==> src/rtl/lcd_pkg.sv <==
// Shared definitions for the LCD command path: command codes and the
// sequencer state encoding.
package lcd_pkg;

   localparam logic [3:0] CMD_WRITE = 4'd0;
   localparam logic [3:0] CMD_UP    = 4'd1;
   localparam logic [3:0] CMD_DOWN  = 4'd2;
   localparam logic [3:0] CMD_LEFT  = 4'd3;
   localparam logic [3:0] CMD_RIGHT = 4'd4;
   localparam logic [3:0] CMD_MAX   = 4'd5;
   localparam logic [3:0] CMD_MIN   = 4'd6;
   localparam logic [3:0] CMD_AVG   = 4'd7;
   localparam logic [3:0] CMD_CCW   = 4'd8;
   localparam logic [3:0] CMD_CW    = 4'd9;
   localparam logic [3:0] CMD_MIRX  = 4'd10;
   localparam logic [3:0] CMD_MIRY  = 4'd11;
   localparam logic [3:0] CMD_NOP   = 4'd15;

   typedef enum logic [2:0] {
      ST_IDLE,
      ST_ISSUE,
      ST_WAIT_BUSY,
      ST_WAIT_IDLE,
      ST_WAIT_DONE,
      ST_FINISH
   } seq_state_e;

endpackage

==> src/rtl/lcd_cmd_fifo.sv <==
// Synchronous FIFO with explicit occupancy count and full/empty flags.
// Head is read combinationally; DEPTH must be a power of two.
module lcd_cmd_fifo #(
   parameter int DEPTH = 8,
   parameter int WIDTH = 4
) (
   input  logic                   clk,
   input  logic                   reset,
   input  logic                   push_i,
   input  logic [WIDTH-1:0]       data_i,
   input  logic                   pop_i,
   output logic [WIDTH-1:0]       head_o,
   output logic [$clog2(DEPTH):0] count_o,
   output logic                   full_o,
   output logic                   empty_o
);

   localparam int AW = $clog2(DEPTH);
   localparam int CW = AW + 1;
   localparam logic [CW-1:0] FULL_CNT = CW'(DEPTH);

   logic [WIDTH-1:0] mem_q [DEPTH];
   logic [AW-1:0]    wr_ptr_q;
   logic [AW-1:0]    rd_ptr_q;
   logic [CW-1:0]    count_q;

   // NOTE: the storage array has no reset; pointers and count define which
   // entries are valid, so stale data is never observed.
   always_ff @(posedge clk) begin
      if (push_i) mem_q[wr_ptr_q] <= data_i;
   end

   // NOTE: sequential state uses non-blocking assignments so every register
   // samples pre-edge values regardless of statement order.
   always_ff @(posedge clk or posedge reset) begin
      if (reset) begin
         wr_ptr_q <= '0;
         rd_ptr_q <= '0;
         count_q  <= '0;
      end else begin
         if (push_i) wr_ptr_q <= wr_ptr_q + 1'b1;
         if (pop_i)  rd_ptr_q <= rd_ptr_q + 1'b1;
         case ({push_i, pop_i})
            2'b10:   count_q <= count_q + 1'b1;
            2'b01:   count_q <= count_q - 1'b1;
            default: count_q <= count_q;
         endcase
      end
   end

   assign head_o  = mem_q[rd_ptr_q];
   assign count_o = count_q;
   assign full_o  = (count_q == FULL_CNT);
   assign empty_o = (count_q == '0);

endmodule

==> src/rtl/lcd_cmd_seq.sv <==
// Host-to-LCD-controller command sequencer: buffers host commands and issues
// them one at a time under the controller's busy handshake until a write.
module lcd_cmd_seq
   import lcd_pkg::*;
#(
   parameter int               FIFO_DEPTH = 8,
   parameter int               CMD_W      = 4,
   parameter logic [CMD_W-1:0] NOP_CMD    = CMD_NOP,
   parameter logic [CMD_W-1:0] WRITE_CMD  = CMD_WRITE,
   parameter int               BUSY_TO    = 4
) (
   input  logic                        clk,
   input  logic                        reset,
   input  logic [CMD_W-1:0]            in_cmd,
   input  logic                        in_valid,
   output logic                        in_ready,
   output logic [CMD_W-1:0]            cmd,
   output logic                        cmd_valid,
   input  logic                        busy,
   input  logic                        lcd_done,
   output logic [$clog2(FIFO_DEPTH):0] fifo_count,
   output logic [7:0]                  issued_cnt,
   output logic                        seq_done,
   output logic                        err
);

   localparam int BCW = $clog2(BUSY_TO + 1);
   localparam logic [BCW-1:0] BUSY_LAST = BCW'(BUSY_TO - 1);

   seq_state_e       state_q;
   logic [CMD_W-1:0] cmd_q;
   logic             cmd_valid_q;
   logic [7:0]       issued_cnt_q;
   logic             seq_done_q;
   logic             err_q;
   logic             write_seen_q;
   logic [BCW-1:0]   busy_cnt_q;

   logic             push;
   logic             pop;
   logic             full;
   logic             empty;
   logic [CMD_W-1:0] head;

   assign in_ready = !full && !write_seen_q;
   assign push     = in_valid && in_ready;
   assign pop      = (state_q == ST_IDLE) && !empty && !busy;

   lcd_cmd_fifo #(
      .DEPTH (FIFO_DEPTH),
      .WIDTH (CMD_W)
   ) u_fifo (
      .clk     (clk),
      .reset   (reset),
      .push_i  (push),
      .data_i  (in_cmd),
      .pop_i   (pop),
      .head_o  (head),
      .count_o (fifo_count),
      .full_o  (full),
      .empty_o (empty)
   );

   always_ff @(posedge clk or posedge reset) begin
      if (reset) begin
         state_q      <= ST_IDLE;
         cmd_q        <= NOP_CMD;
         cmd_valid_q  <= 1'b0;
         issued_cnt_q <= 8'd0;
         seq_done_q   <= 1'b0;
         err_q        <= 1'b0;
         write_seen_q <= 1'b0;
         busy_cnt_q   <= '0;
      end else begin
         if (push && (in_cmd == WRITE_CMD)) write_seen_q <= 1'b1;

         // The strobe and its command last exactly one cycle by default.
         cmd_q       <= NOP_CMD;
         cmd_valid_q <= 1'b0;

         case (state_q)
            ST_IDLE: begin
               if (pop) begin
                  cmd_q       <= head;
                  cmd_valid_q <= 1'b1;
                  state_q     <= ST_ISSUE;
               end
            end
            ST_ISSUE: begin
               if (issued_cnt_q != 8'hFF) issued_cnt_q <= issued_cnt_q + 8'd1;
               busy_cnt_q <= '0;
               state_q    <= (cmd_q == WRITE_CMD) ? ST_WAIT_DONE : ST_WAIT_BUSY;
            end
            ST_WAIT_BUSY: begin
               if (busy) begin
                  state_q <= ST_WAIT_IDLE;
               end else if (busy_cnt_q == BUSY_LAST) begin
                  err_q   <= 1'b1;
                  state_q <= ST_IDLE;
               end else begin
                  busy_cnt_q <= busy_cnt_q + 1'b1;
               end
            end
            ST_WAIT_IDLE: begin
               if (!busy) state_q <= ST_IDLE;
            end
            ST_WAIT_DONE: begin
               if (lcd_done) begin
                  seq_done_q <= 1'b1;
                  state_q    <= ST_FINISH;
               end
            end
            ST_FINISH: state_q <= ST_FINISH;
            default:   state_q <= ST_IDLE;
         endcase
      end
   end

   assign cmd        = cmd_q;
   assign cmd_valid  = cmd_valid_q;
   assign issued_cnt = issued_cnt_q;
   assign seq_done   = seq_done_q;
   assign err        = err_q;

endmodule

==> config.mk <==
export PLATFORM = asap7
export DESIGN_NAME = lcd_cmd_seq
export DESIGN_NICKNAME = d
export VERILOG_FILES = /design/src/rtl/lcd_pkg.sv /design/src/rtl/lcd_cmd_fifo.sv /design/src/rtl/lcd_cmd_seq.sv
export SDC_FILE = /design/constraint.sdc
export NUM_CORES = 1
export LEC_CHECK = 0
export BUFFER_PORTS_ARGS = -buffer_cell BUFx2_ASAP7_75t_R
export CELL_PAD_IN_SITES_DETAIL_PLACEMENT = 0
export CELL_PAD_IN_SITES_GLOBAL_PLACEMENT = 1
export CORE_MARGIN = 2.5
export CORE_UTILIZATION = 46
export CORNER = BC
export CTS_BUF_LIST = BUFx4_ASAP7_75t_R BUFx8_ASAP7_75t_R
export DETAILED_ROUTE_END_ITERATION = 16
export GPL_TIMING_DRIVEN = 0
export PLACE_DENSITY = 0.81
export SLEW_MARGIN = 20
export SYNTH_ARGS = -nofsm -noshare
export SYNTH_HDL_FRONTEND = slang
export SYNTH_SLANG_ARGS = --single-unit
==> constraint.sdc <==
# times in ps, capacitances in fF
create_clock -name clk -period 280 [get_ports clk]
set_clock_uncertainty 20 [all_clocks]
set_input_delay 56 -clock clk [delete_from_list [all_inputs] [get_ports clk]]
set_output_delay 56 -clock clk [all_outputs]
set_load 2 [all_outputs]
Word-level counts from Yosys, hierarchy flattened --
Memories as Yosys holds them, arrays and structs flattened. Cells that the tools add are included.
Operators by class: add/subtract/negate cells 6, equality and inequality tests 16, multiplexer cells 17, bitwise gates (word level) 1, reductions and logical operators 20
Operators by type and width (number):
- $mux 3 | 8
- $pmux 3 s6 | 1
- $logic_not 4->1 | 3
- $add 3x1->3 const B | 3
- $eq 3x2->1 const B | 3
- $add 8x1->8 const B | 1
- $mux 4 | 2
- $ne 2x2->1 const B | 4
- $ne 8x8->1 const B | 1
- $pmux 4 s2 | 1
- $eq 3x3->1 const B | 2
- $pmux 3 s2 | 1
- $reduce_and 3->1 | 2
- $logic_and 1x1->1 | 5
- $add 4x1->4 const B | 1
- $eq 4x4->1 const B | 1
- $logic_not 1->1 | 4
- $mux 1 | 4
- $reduce_and 2->1 | 2
- $reduce_and 4->1 | 1
- $reduce_bool 2->1 | 2
- $sub 4x1->4 const B | 1
- $eq 3x1->1 const B | 1
- $logic_not 3->1 | 1
- other kinds (5) | 5
Word-level totals: register bits after elaboration 32, memory bits (writable) 32, input port bits 9, word-level logic and storage cells 72, memories 1
Memory list:
- u_fifo.mem_q | words 8, bits a word 4, rd ports 1, clocked after Yosys merged registers in 0, write ports 1, RTL line lcd_cmd_fifo.sv:22 | logic [WIDTH-1:0] mem_q [DEPTH];

Logic depth before layout (Yosys ltp) --
Gate-level depths: netlist (run 1).
depth after elaboration 6, gate-level depth with buffers 10, gate-level depth less buffers 9

Hierarchy --
Synthesis (run 1) repeated with hierarchy kept, for this count alone.
Unflattened totals: cell total of the unflattened synthesis 333, area total of the unflattened synthesis 46.189 sq um
By module, submodules not included:
- lcd_cmd_fifo | times used 1, cells each 221, area an instance 30.093 sq um
- lcd_cmd_seq | times used 1, cells each 112, area an instance 16.096 sq um

Worst setup path before layout (run 1) --
Ideal clock, no wire load.
path type register to register, from register u_fifo.count_q[0], in the netlist u_fifo.count_o[0], to register u_fifo.count_q[2], in the netlist u_fifo.count_o[2], library setup time 14.7 ps, data arrival time 211.5 ps, data required time 245.3 ps, setup slack 33.9 ps, cell stages (with the launch flop) 11, clock period less this slack 246.1 ps, path through DFFASRHQNx1 > AND3x2 > AOI21x1 > BUFx3 > OR2x2 > INVx1 > FAx1 > INVx1 > OR3x1 > OA21x2 > XNOR2x2
On the way: longest elaborated chain between the ends 6, elaborated cells between the ends (all ways) 14, classes of those cells add/sub: 2; eq/ne: 3; mux: 1; reduce/logical: 8
RTL lines:
- start: declaration | RTL line lcd_cmd_fifo.sv:25 | logic [CW-1:0] count_q;
- start signal: assignment | RTL line lcd_cmd_fifo.sv:44 | 2'b10: count_q <= count_q + 1'b1;
- start signal: assignment | RTL line lcd_cmd_fifo.sv:45 | 2'b01: count_q <= count_q - 1'b1;
- start signal: assignment | RTL line lcd_cmd_fifo.sv:46 | default: count_q <= count_q;
- $eq 4x4->1 or $logic_not 4->1 (tied branches) | RTL line lcd_cmd_fifo.sv:53, lcd_cmd_fifo.sv:54
- $logic_not 1->1, on equally long branches | RTL line lcd_cmd_seq.sv:45, lcd_cmd_seq.sv:47
- $logic_and 1x1->1, on equally long branches | RTL line lcd_cmd_seq.sv:45, lcd_cmd_seq.sv:47
- $logic_and 1x1->1, on equally long branches | RTL line lcd_cmd_seq.sv:46, lcd_cmd_seq.sv:47
- $eq 2x1->1 or $eq 2x2->1 (tied branches) | RTL line lcd_cmd_fifo.sv:43 | case ({push_i, pop_i})
- $pmux 4 s2 or $reduce_bool 2->1 (tied branches)
Parallel ways exist; a longest one is shown, timed or not. A chain may end at the register's enable or synchronous reset.

Worst setup path in the final report (run 1) --
Ends and elaborated chain as after synthesis.

==> results of run 1 <==
[layout make-up]
class	instances	area, µm²
Fill cell	528	41.0
Clock buffer	9	0.919
Clock inverter	7	0.583
Tap cell	70	2.04
Buffer	20	1.53
Multi-Input combinational cell	198	19.9
Inverter	52	2.29
Tie cell	32	1.40
Sequential cell	64	21.5
Timing Repair Buffer	24	1.75
[layer usage]
layer / share of wire / vias up / wire, µm / GRT usage
M3: 0.47 / 127 / 384 / 0.0839
M4: 0.070 / 28 / 57 / 0.0181
M1: - / 1184 / - / -
M6: 0 / 0 / 0 / 0
M7: 0 / - / 0 / 0
M2: 0.42 / 1633 / 347 / 0.105
M5: 0.034 / 0 / 28 / 0.0161
[registers in the layout (all words and copies together) (netlist names)]
signal and count:
u_fifo.mem_q 32, issued_cnt 8, cmd 4, u_fifo.count_o 4, busy_cnt_q 3, state_q 3, u_fifo.rd_ptr_q 3, u_fifo.wr_ptr_q 3
cmd_valid 1, err 1, seq_done 1, write_seen_q 1
[placed cells by master (no fill, tap or decap), drive strengths merged]
| master | synthesis | layout |
|---|---|---|
| AND3 | 4 | 4 |
| OAI21 | 5 | 5 |
| AO21 | 33 | 33 |
| OR2 | 3 | 3 |
| OR5 | 4 | 4 |
| OR4 | 9 | 9 |
| NOR2 | 28 | 28 |
| AOI21 | 2 | 2 |
| OA21 | 12 | 12 |
| OR3 | 17 | 17 |
| AO22 | 2 | 2 |
| INV | 52 | 59 |
| AND4 | 8 | 8 |
| AND5 | 1 | 1 |
| TIEHI | 1 | 32 |
| XNOR2 | 12 | 12 |
| NAND2 | 34 | 34 |
| AND2 | 6 | 6 |
| DFFASRHQN | 32 | 32 |
| BUF | 20 | 53 |
| FA | 1 | 1 |
| DFFHQN | 32 | 32 |
| OA211 | 17 | 17 |
[worst max path at each step]
stage / start / to / slack, ps / depth (start not counted)
6_report: u_fifo.count_o[0] / u_fifo.count_o[2] / 22 / 10
4_1_cts: u_fifo.count_o[0] / u_fifo.count_o[2] / 22 / 10
2_1_floorplan: u_fifo.count_o[0] / u_fifo.count_o[2] / 34 / 10
5_1_grt: u_fifo.count_o[0] / u_fifo.count_o[2] / 13 / 10
3_3_place_gp: in_valid / u_fifo.count_o[2] / 18 / 11
3_5_place_dp: in_valid / u_fifo.count_o[2] / 17 / 11
[worst max-delay path: stages, from the launching register on]
cell         delay, ps
DFFASRHQNx1         55
AND3x2              31
AOI21x1             11
BUFx3               23
OR2x2               22
INVx1               10
FAx1                16
INVx1                9
OR3x1               11
OA21x2              16
XNOR2x2             20
[stage by stage]
stage	total power [mW]	utilization
3_3_place_gp	0.924	0.543
2_1_floorplan	0.845	-
5_1_grt	1.19	0.559
4_1_cts	1.15	0.559
3_5_place_dp	0.930	0.543
6_report	1.15	0.559
[cell families after synthesis]
kind of cell    synth area share
simple gates               0.233
flops                      0.474
compound gates             0.159
xor+xnor                  0.0445
other cells             0.000967
fa+ha+maj                0.00451
buf+inv                   0.0844
[cells in the mapped netlist, types with 2 or more instances]
| cell | n | share of area |
|---|---|---|
| OR5x1 | 4 | 0.010 |
| BUFx2 | 15 | 0.024 |
| INVx1 | 51 | 0.049 |
| AOI21x1 | 2 | 0.0052 |
| AND3x1 | 3 | 0.0058 |
| XNOR2x2 | 6 | 0.021 |
| OA211x2 | 17 | 0.044 |
| BUFx3 | 5 | 0.0097 |
| NAND2x2 | 2 | 0.0064 |
| AO22x1 | 2 | 0.0058 |
| OA21x2 | 12 | 0.027 |
| OR3x1 | 16 | 0.031 |
| NOR2x1 | 28 | 0.054 |
| DFFASRHQNx1 | 32 | 0.27 |
| AO21x1 | 33 | 0.064 |
| XNOR2x1 | 6 | 0.023 |
| AND4x1 | 8 | 0.018 |
| NAND2x1 | 32 | 0.062 |
| OAI21x1 | 5 | 0.013 |
| OR2x2 | 3 | 0.0058 |
| AND2x2 | 6 | 0.012 |
| OR4x1 | 8 | 0.018 |
| DFFHQNx1 | 32 | 0.21 |
[power breakdown]
part | total, mW | switching (mW) | leakage, nW | internal [mW]
logic | 0.458 | 0.235 | 20.2 | 0.223
clock network | 0.233 | 0.141 | 1.11 | 0.0922
registers | 0.458 | 0.0605 | 7.68 | 0.397
total | 1.15 | 0.436 | 29.0 | 0.712
==> results_dict.tcl, run 1 <==
set metrics [dict create \
    status "finished, final reports clean" \
    drt_iter0_drc 70 \
    crit_fanout 10 \
    ys_seq_elements 64 \
    numClockSinks 64 \
    min_to "seq_done" \
    max_slew.worst_pin.slew_ps 205 \
    wire_length_of_the_first_global_routing_pass_um 1350 \
    cts_buffers 9 \
    grt_pass1_vias 2773 \
    vdd.ir_drop.worst_mv 6.88 \
    synth_cells 335 \
    critPathCaptureType "flop" \
    global_route.overflow_total 0 \
    vias 2972 \
    hold_buffers 0 \
    netlist_area_um2 45.2 \
    die_height_um 14.9 \
    initial_core_util 0.487 \
    post_drt_via_cell_ratio 6.24 \
    detail-route-antenna-nets 0 \
    hp-start "lcd_done" \
    post-cts-setup-buffer-count 0 \
    ys_warn_count 1 \
    die_w_um 14.9 \
    hold_viol_final 0 \
    post_dp_cell_area_um2 50.4 \
    layout.nets 411 \
    timing.max_slew.rel_slack 0.358 \
    setup-tns-final_ps 0 \
    drc_violations 0 \
    globalRouteTotalUtil 0.0457 \
    worstPathArrival_ps 273 \
    fin_crit_ps 258 \
    placement.setup.worst_slack_ps 17.0 \
    io_pins 29 \
    worstRegToRegCells 10 \
    placement.io_buffers 24 \
    worstReg2RegStart "u_fifo.count_o[0]" \
    post_synth_num_cell_types 30 \
    clk_pin_slew_ps 17 \
    final_area_um2 51.9 \
    globalplace.congestion 0.538 \
    drt_pass1_iterations 2 \
    rsz0062_at_grt "no" \
    path_class "flop to flop" \
    timing.hold.ws_ps 3.83 \
    crit_required_ps 295 \
    core_area_um2 92.9 \
    report.final.setup_viol 0 \
    cts_htree_levels 3 \
    post_route_cells_drive_above_1_share 0.268 \
    row_count 35 \
    hold_path.class "input port to flop" \
    dieArea_um2 223 \
    finalCritPeriodShare 0.921 \
    synth-seq-area-share 0.474 \
    maxCapViolations 0 \
    synthFlopType "DFFHQNx1" \
    detailedPlacementHpwl_um 611 \
    cts_tree "built" \
    startpoint_kind_of_the_worst_setup_timing_path "flop" \
    syn_to_final_growth_pct 14.7 \
    grt_max_degree 33 \
    fraction_of_synthesis_flops_using_an_asynchronous_set_or_reset_pin 0.500 \
    post_cts.resized_instances 0 \
    cts_buffer_depth 2 \
    route.detailed.wl_per_inst_um 1.72 \
    cts.root.buffer_cell "BUFx4" \
    static-leakage-power_nw 29.0 \
    synthesis.area_per_instance_um2 0.135 \
    placed_cells 460 \
    num_antenna_cells 0 \
    rr_endpoint "u_fifo.count_o[2]" \
    report.final.slew_viol_count 0 \
    r2r_slack_ps 22 \
    hold_depth 2 \
    clkLatencyLatePin_ps 47 \
    instances_no_fill 476 \
    pwr_density_cell_nw_per_um2 22100 \
    worst_slack_ps 22.1 \
    fmax_mhz 3880 \
    drt-total-wl_um 818 \
]
(Power assumes the default switching activity.)
==> inputs of run 2 (changes only) <==
--- a/config.mk
+++ b/config.mk
@@ -15,6 +15,7 @@
 export DETAILED_ROUTE_END_ITERATION = 16
 export GPL_TIMING_DRIVEN = 0
 export PLACE_DENSITY = 0.81
+export SKIP_LAST_GASP = 1
 export SLEW_MARGIN = 20
 export SYNTH_ARGS = -nofsm -noshare
 export SYNTH_HDL_FRONTEND = slang
==> constraint.sdc (replaced) <==
# times in ps, capacitances in fF
create_clock -name clk -period 280 [get_ports clk]
set_clock_uncertainty 20 [all_clocks]
set_input_delay 0 -clock clk [delete_from_list [all_inputs] [get_ports clk]]
set_output_delay 0 -clock clk [all_outputs]
set_load 2 [all_outputs]
==> results_dict.tcl, run 2 (same netlist as run 1, synthesis figures left out) <==
set metrics [dict create \
    max_slew.worst_pin.slew_ps 207 \
    post-cts-setup-buffer-count 0 \
    family_of_cells_with_the_greatest_summed_delay_on_the_critical_path "simple AND/OR/NAND/NOR gates" \
    hold_viol_final 0 \
    clkLatencyLatePin_ps 47 \
    status "finished, final reports clean" \
    vias 3127 \
    cts_htree_levels 3 \
    critPathCaptureType "flop" \
    power.total_mw 1.16 \
    wire_length_of_the_first_global_routing_pass_um 1400 \
    cell_internal_pwr_uw 721 \
    hold_depth 7 \
    worstReg2RegStart "u_fifo.count_o[0]" \
    cp_slowest_cell "DFFASRHQNx1" \
    rr_endpoint "u_fifo.count_o[2]" \
    crit_path_cell_trace "AND3x2 > AOI21x1 > BUFx3 > OR2x2 > INVx1 > FAx1 > INVx1 > OR3x1 > OA21x2 > XNOR2x2" \
    worst_slack_ps 22.4 \
    p_switching_uw 440 \
    report.final.slew_viol_count 0 \
    post_cts.resized_instances 0 \
    cp.buffers_inverters 3 \
    swShare 0.379 \
    post_drt_via_cell_ratio 6.12 \
    detail-route-antenna-nets 0 \
    cts.root.buffer_cell "BUFx4" \
    rsz0062_at_grt "no" \
    die_w_um 14.9 \
    drt-total-wl_um 844 \
    timing.hold.ws_ps 4.58 \
    r2r_slack_ps 22 \
    placement.io_buffers 24 \
    setup-tns-final_ps 0 \
    maxCapViolations 0 \
    num_antenna_cells 0 \
    final_area_um2 54.4 \
    syn_to_final_growth_pct 20.3 \
    detailedPlacementHpwl_um 611 \
    route.detailed.wl_per_inst_um 1.65 \
    vdd.ir_drop.worst_mv 6.92 \
    hold_path.class "input port to flop" \
    initial_core_util 0.487 \
    drt_iter0_drc 78 \
    worstRegToRegCells 10 \
    max_stage_delay_ps 55 \
    global_route.overflow_total 0 \
    post_dp_cell_area_um2 50.4 \
    timing.max_slew.rel_slack 0.355 \
    min_to "u_fifo.count_o[3]" \
    layout.nets 446 \
    row_count 35 \
    placement.setup.worst_slack_ps 23.4 \
    worstPathArrival_ps 273 \
    cts_buffers 9 \
    crit_required_ps 295 \
    fin_crit_ps 258 \
    comb_power_share 0.405 \
    static-leakage-power_nw 30.9 \
    report.final.setup_viol 0 \
    drc_violations 0 \
    cts_tree "built" \
    grt_max_degree 33 \
    clk_pin_slew_ps 17 \
    globalRouteTotalUtil 0.0473 \
    numClockSinks 64 \
    globalplace.congestion 0.538 \
    cts_buffer_depth 2 \
    fmax_mhz 3880 \
    drt_pass1_iterations 3 \
    p_clk_frac 0.201 \
    layout.cells.most_common "BUFx2" \
    io_pins 29 \
    post_route_cells_drive_above_1_share 0.327 \
    path_class "flop to flop" \
    finalCritPeriodShare 0.920 \
    path_common_cell "INVx1" \
    pwr_density_cell_nw_per_um2 21300 \
    mostFrequentLayoutCells "74 x BUFx2, 52 x INVx1, 33 x AO21x1" \
    die_height_um 14.9 \
    crit_fanout 10 \
    largest_register_ffs 32 \
    grt_pass1_vias 2918 \
    core_area_um2 92.9 \
    startpoint_kind_of_the_worst_setup_timing_path "flop" \
    power_frac_seq 0.394 \
    hp-start "in_valid" \
    registers.top_by_ff_count "u_fifo.mem_q" \
    dieArea_um2 223 \
]
-- run 2: changes by cell type in the layout (fill, tap and decap cells not counted), sizes merged --
| cell | delta |
|---|---|
| BUF | +35 |
-- run 2: stage by stage --
| step | utilization | instances |
|---|---|---|
| after floorplan | - | 366 |
| after global placement | 0.543 | 460 |
| after detailed placement | 0.543 | 460 |
| after CTS | 0.586 | 511 |
| after global routing | 0.586 | 511 |
| final | 0.586 | 511 |
-- run 2: per-layer routing --
layer | share of wire | GRT usage | vias up | wire (µm)
M1 | - | - | 1254 | -
M3 | 0.49 | 0.0908 | 114 | 412
M2 | 0.41 | 0.107 | 1730 | 350
M6 | 0 | 0 | 0 | 0
M7 | 0 | 0 | - | 0
M5 | 0.033 | 0.0159 | 0 | 28
M4 | 0.063 | 0.0164 | 29 | 53
-- run 2: how the worst max path moves through the flow --
stage                      start                end  slack (ps)  depth (start not counted)
6_report       u_fifo.count_o[0]  u_fifo.count_o[2]          22                         10
5_1_grt        u_fifo.count_o[0]  u_fifo.count_o[2]          13                         10
4_1_cts        u_fifo.count_o[0]  u_fifo.count_o[2]          22                         10
3_5_place_dp   u_fifo.count_o[0]  u_fifo.count_o[2]          23                         10
3_3_place_gp   u_fifo.count_o[0]  u_fifo.count_o[2]          25                         10
2_1_floorplan  u_fifo.count_o[0]  u_fifo.count_o[2]          34                         10
-- run 2: power groups by stage --
stage	Clock, mW	Combinational (mW)	Sequential (mW)
final	0.233	0.471	0.458
after floorplan	0	0.384	0.461
after global routing	0.245	0.494	0.463
after detailed placement	0	0.461	0.469
after global placement	0	0.456	0.469
after CTS	0.235	0.473	0.458
-- run 2: cell type report --
class	count	area (µm²)
Fill cell	531	38.4
Sequential cell	64	21.5
Multi-Input combinational cell	198	19.9
Timing Repair Buffer	59	4.30
Inverter	52	2.29
Tap cell	70	2.04
Buffer	20	1.53
Tie cell	32	1.40
Clock buffer	9	0.919
Clock inverter	7	0.583
-- run 2: what timing repair did --
action	in CTS	in global routing
endpoints found under the setup margin	0	0
hold buffers	35	0
endpoints found under the hold margin	78	0
-- run 2: worst register-to-register path, stage by stage, from the launching register on --
cell and delay (ps):
DFFASRHQNx1 55, AND3x2 31, AOI21x1 11, BUFx3 23, OR2x2 23, INVx1 10, FAx1 16, INVx1 9
OR3x1 11, OA21x2 16, XNOR2x2 20
==> inputs of run 3 (changes only) <==
--- a/config.mk
+++ b/config.mk
@@ -5,7 +5,6 @@
 export SDC_FILE = /design/constraint.sdc
 export NUM_CORES = 1
 export LEC_CHECK = 0
-export BUFFER_PORTS_ARGS = -buffer_cell BUFx2_ASAP7_75t_R
 export CELL_PAD_IN_SITES_DETAIL_PLACEMENT = 0
 export CELL_PAD_IN_SITES_GLOBAL_PLACEMENT = 1
 export CORE_MARGIN = 2.5
@@ -13,8 +12,9 @@
 export CORNER = BC
 export CTS_BUF_LIST = BUFx4_ASAP7_75t_R BUFx8_ASAP7_75t_R
 export DETAILED_ROUTE_END_ITERATION = 16
+export DONT_BUFFER_PORTS = 1
 export GPL_TIMING_DRIVEN = 0
-export PLACE_DENSITY = 0.81
+export PLACE_DENSITY = 0.78
 export SKIP_LAST_GASP = 1
 export SLEW_MARGIN = 20
 export SYNTH_ARGS = -nofsm -noshare
==> results_dict.tcl, run 3 (same netlist as run 1, synthesis figures left out) <==
set metrics [dict create \
    max_slew.worst_pin.slew_ps 90.2 \
    num_antenna_cells 0 \
    hold_path.class "input port to flop" \
    drt_iter0_drc 114 \
    detailedPlacementHpwl_um 584 \
    largest_register_ffs 32 \
    path_common_cell "INVx1" \
    startpoint_kind_of_the_worst_setup_timing_path "flop" \
    fin_crit_ps 259 \
    critPathCaptureType "flop" \
    path_class "flop to flop" \
    syn_to_final_growth_pct 18.5 \
    cts_tree "built" \
    worstPathArrival_ps 275 \
    cts.root.buffer_cell "BUFx4" \
    wl_m3_um 393 \
    hold_viol_final 0 \
    cts_buffers 9 \
    dieArea_um2 223 \
    registers.top_by_ff_count "u_fifo.mem_q" \
    post_drt_via_cell_ratio 6.13 \
    cts_htree_levels 3 \
    p_clk_frac 0.196 \
    rsz0062_at_grt "no" \
    crit_path_cell_trace "AND3x2 > AOI21x1 > BUFx3 > OR2x2 > INVx1 > FAx1 > INVx1 > OR3x1 > OA21x2 > XNOR2x2" \
    family_of_cells_with_the_greatest_summed_delay_on_the_critical_path "simple AND/OR/NAND/NOR gates" \
    comb_power_share 0.394 \
    pwr_density_cell_nw_per_um2 20800 \
    power_frac_seq 0.410 \
    post_route_cells_drive_above_1_share 0.313 \
    post-cts-setup-buffer-count 0 \
    cp.buffers_inverters 3 \
    max_stage_delay_ps 55 \
    route.detailed.wl_per_inst_um 1.70 \
    cts_buffer_depth 2 \
    maxCapViolations 0 \
    cp_slowest_cell "DFFASRHQNx1" \
    fmax_mhz 3850 \
    globalplace.congestion 0.561 \
    final_area_um2 53.6 \
    vias 3069 \
    clkLatencyLatePin_ps 47 \
    initial_core_util 0.487 \
    detail-route-antenna-nets 0 \
    setup-tns-final_ps 0 \
    timing.hold.ws_ps 5.36 \
    wire_length_of_the_first_global_routing_pass_um 1380 \
    crit_fanout 10 \
    layout.nets 436 \
    clk_pin_slew_ps 18 \
    global_route.overflow_total 0 \
    swShare 0.379 \
    drt_pass1_iterations 4 \
    drc_violations 0 \
    status "finished, final reports clean" \
    p_switching_uw 424 \
    mostFrequentLayoutCells "64 x BUFx2, 51 x INVx1, 33 x AO21x1" \
    io_pins 29 \
    finalCritPeriodShare 0.927 \
    dr_wl_m4_um 79 \
    report.final.slew_viol_count 0 \
    row_count 35 \
    report.final.setup_viol 0 \
    grt_max_degree 29 \
    globalRouteTotalUtil 0.0468 \
    cell_internal_pwr_uw 694 \
    post_dp_cell_area_um2 48.6 \
    grt_pass1_vias 2819 \
    wl_m2_um 362 \
    numClockSinks 64 \
    drt-total-wl_um 852 \
    post_cts.resized_instances 0 \
    hold_buffers 49 \
    crit_required_ps 295 \
    layout.cells.most_common "BUFx2" \
    core_area_um2 92.9 \
    placement.io_buffers 0 \
    static-leakage-power_nw 30.1 \
    die_w_um 14.9 \
    vdd.ir_drop.worst_mv 5.17 \
    die_height_um 14.9 \
    timing.max_slew.rel_slack 0.718 \
]
==> run 3: cell types whose count changed in the layout (fill, tap and decap cells not counted) <==
cell   before  now
BUFx2      74   64
INVx1      52   51
INVx3       3    1
INVx6       1    0
INVx4       0    2
INVx2       1    5
INVx5       2    0
==> run 3: power groups by stage <==
stage	logic, mW	registers, mW	clock network, mW
2_1_floorplan	0.384	0.461	0
5_1_grt	0.462	0.463	0.233
4_1_cts	0.442	0.458	0.222
3_3_place_gp	0.420	0.469	0
3_5_place_dp	0.424	0.469	0
6_report	0.440	0.458	0.219
==> run 3: tightest hold or removal path, delay by kind of cell <==
kind / cells / cell delay (ps)
buffers and inverters: 4 / 47
AND/OR/NAND/NOR: 2 / 37
==> run 3: worst paths after layout <==
path	startpoint	to	slack [ps]	depth (start not counted)
worst max-delay path	u_fifo.count_o[0]	u_fifo.count_o[2]	21	10
worst min-delay path	lcd_done	state_q[0]	5	6
worst max register to register	u_fifo.count_o[0]	u_fifo.count_o[2]	21	10
worst min register to register	write_seen_q	write_seen_q	21	1
max in group asynchronous	reset	u_fifo.wr_ptr_q[2]	180	9
min in group asynchronous	reset	cmd[1]	10	8
==> run 3: final cells by class <==
type	count	area [µm²]
buffer	20	1.53
clock buffer	9	0.919
clock inverter	7	0.481
fill	533	39.3
inverter	52	2.29
multi-input combinational	198	19.9
sequential	64	21.5
tap	70	2.04
tie	32	1.40
timing repair buffer	49	3.57
==> run 3: through the flow <==
stage          utilization  std cells  worst slack [ps]  power (mW)
4_1_cts              0.577        501              20.0        1.12
3_5_place_dp         0.524        436              21.7       0.893
3_3_place_gp         0.524        436              23.4       0.889
6_report             0.577        501              20.6        1.12
5_1_grt              0.577        501              10.5        1.16
2_1_floorplan            -        366              33.9       0.845
==> run 3: metal layers <==
metal / vias to the layer above / track usage / part of all wire
M1: 1232 / - / -
M2: 1677 / 0.114 / 0.42
M3: 136 / 0.0850 / 0.46
M4: 24 / 0.0171 / 0.093
M5: 0 / 0.0129 / 0.020
M6: 0 / 0 / 0
M7: - / 0 / 0
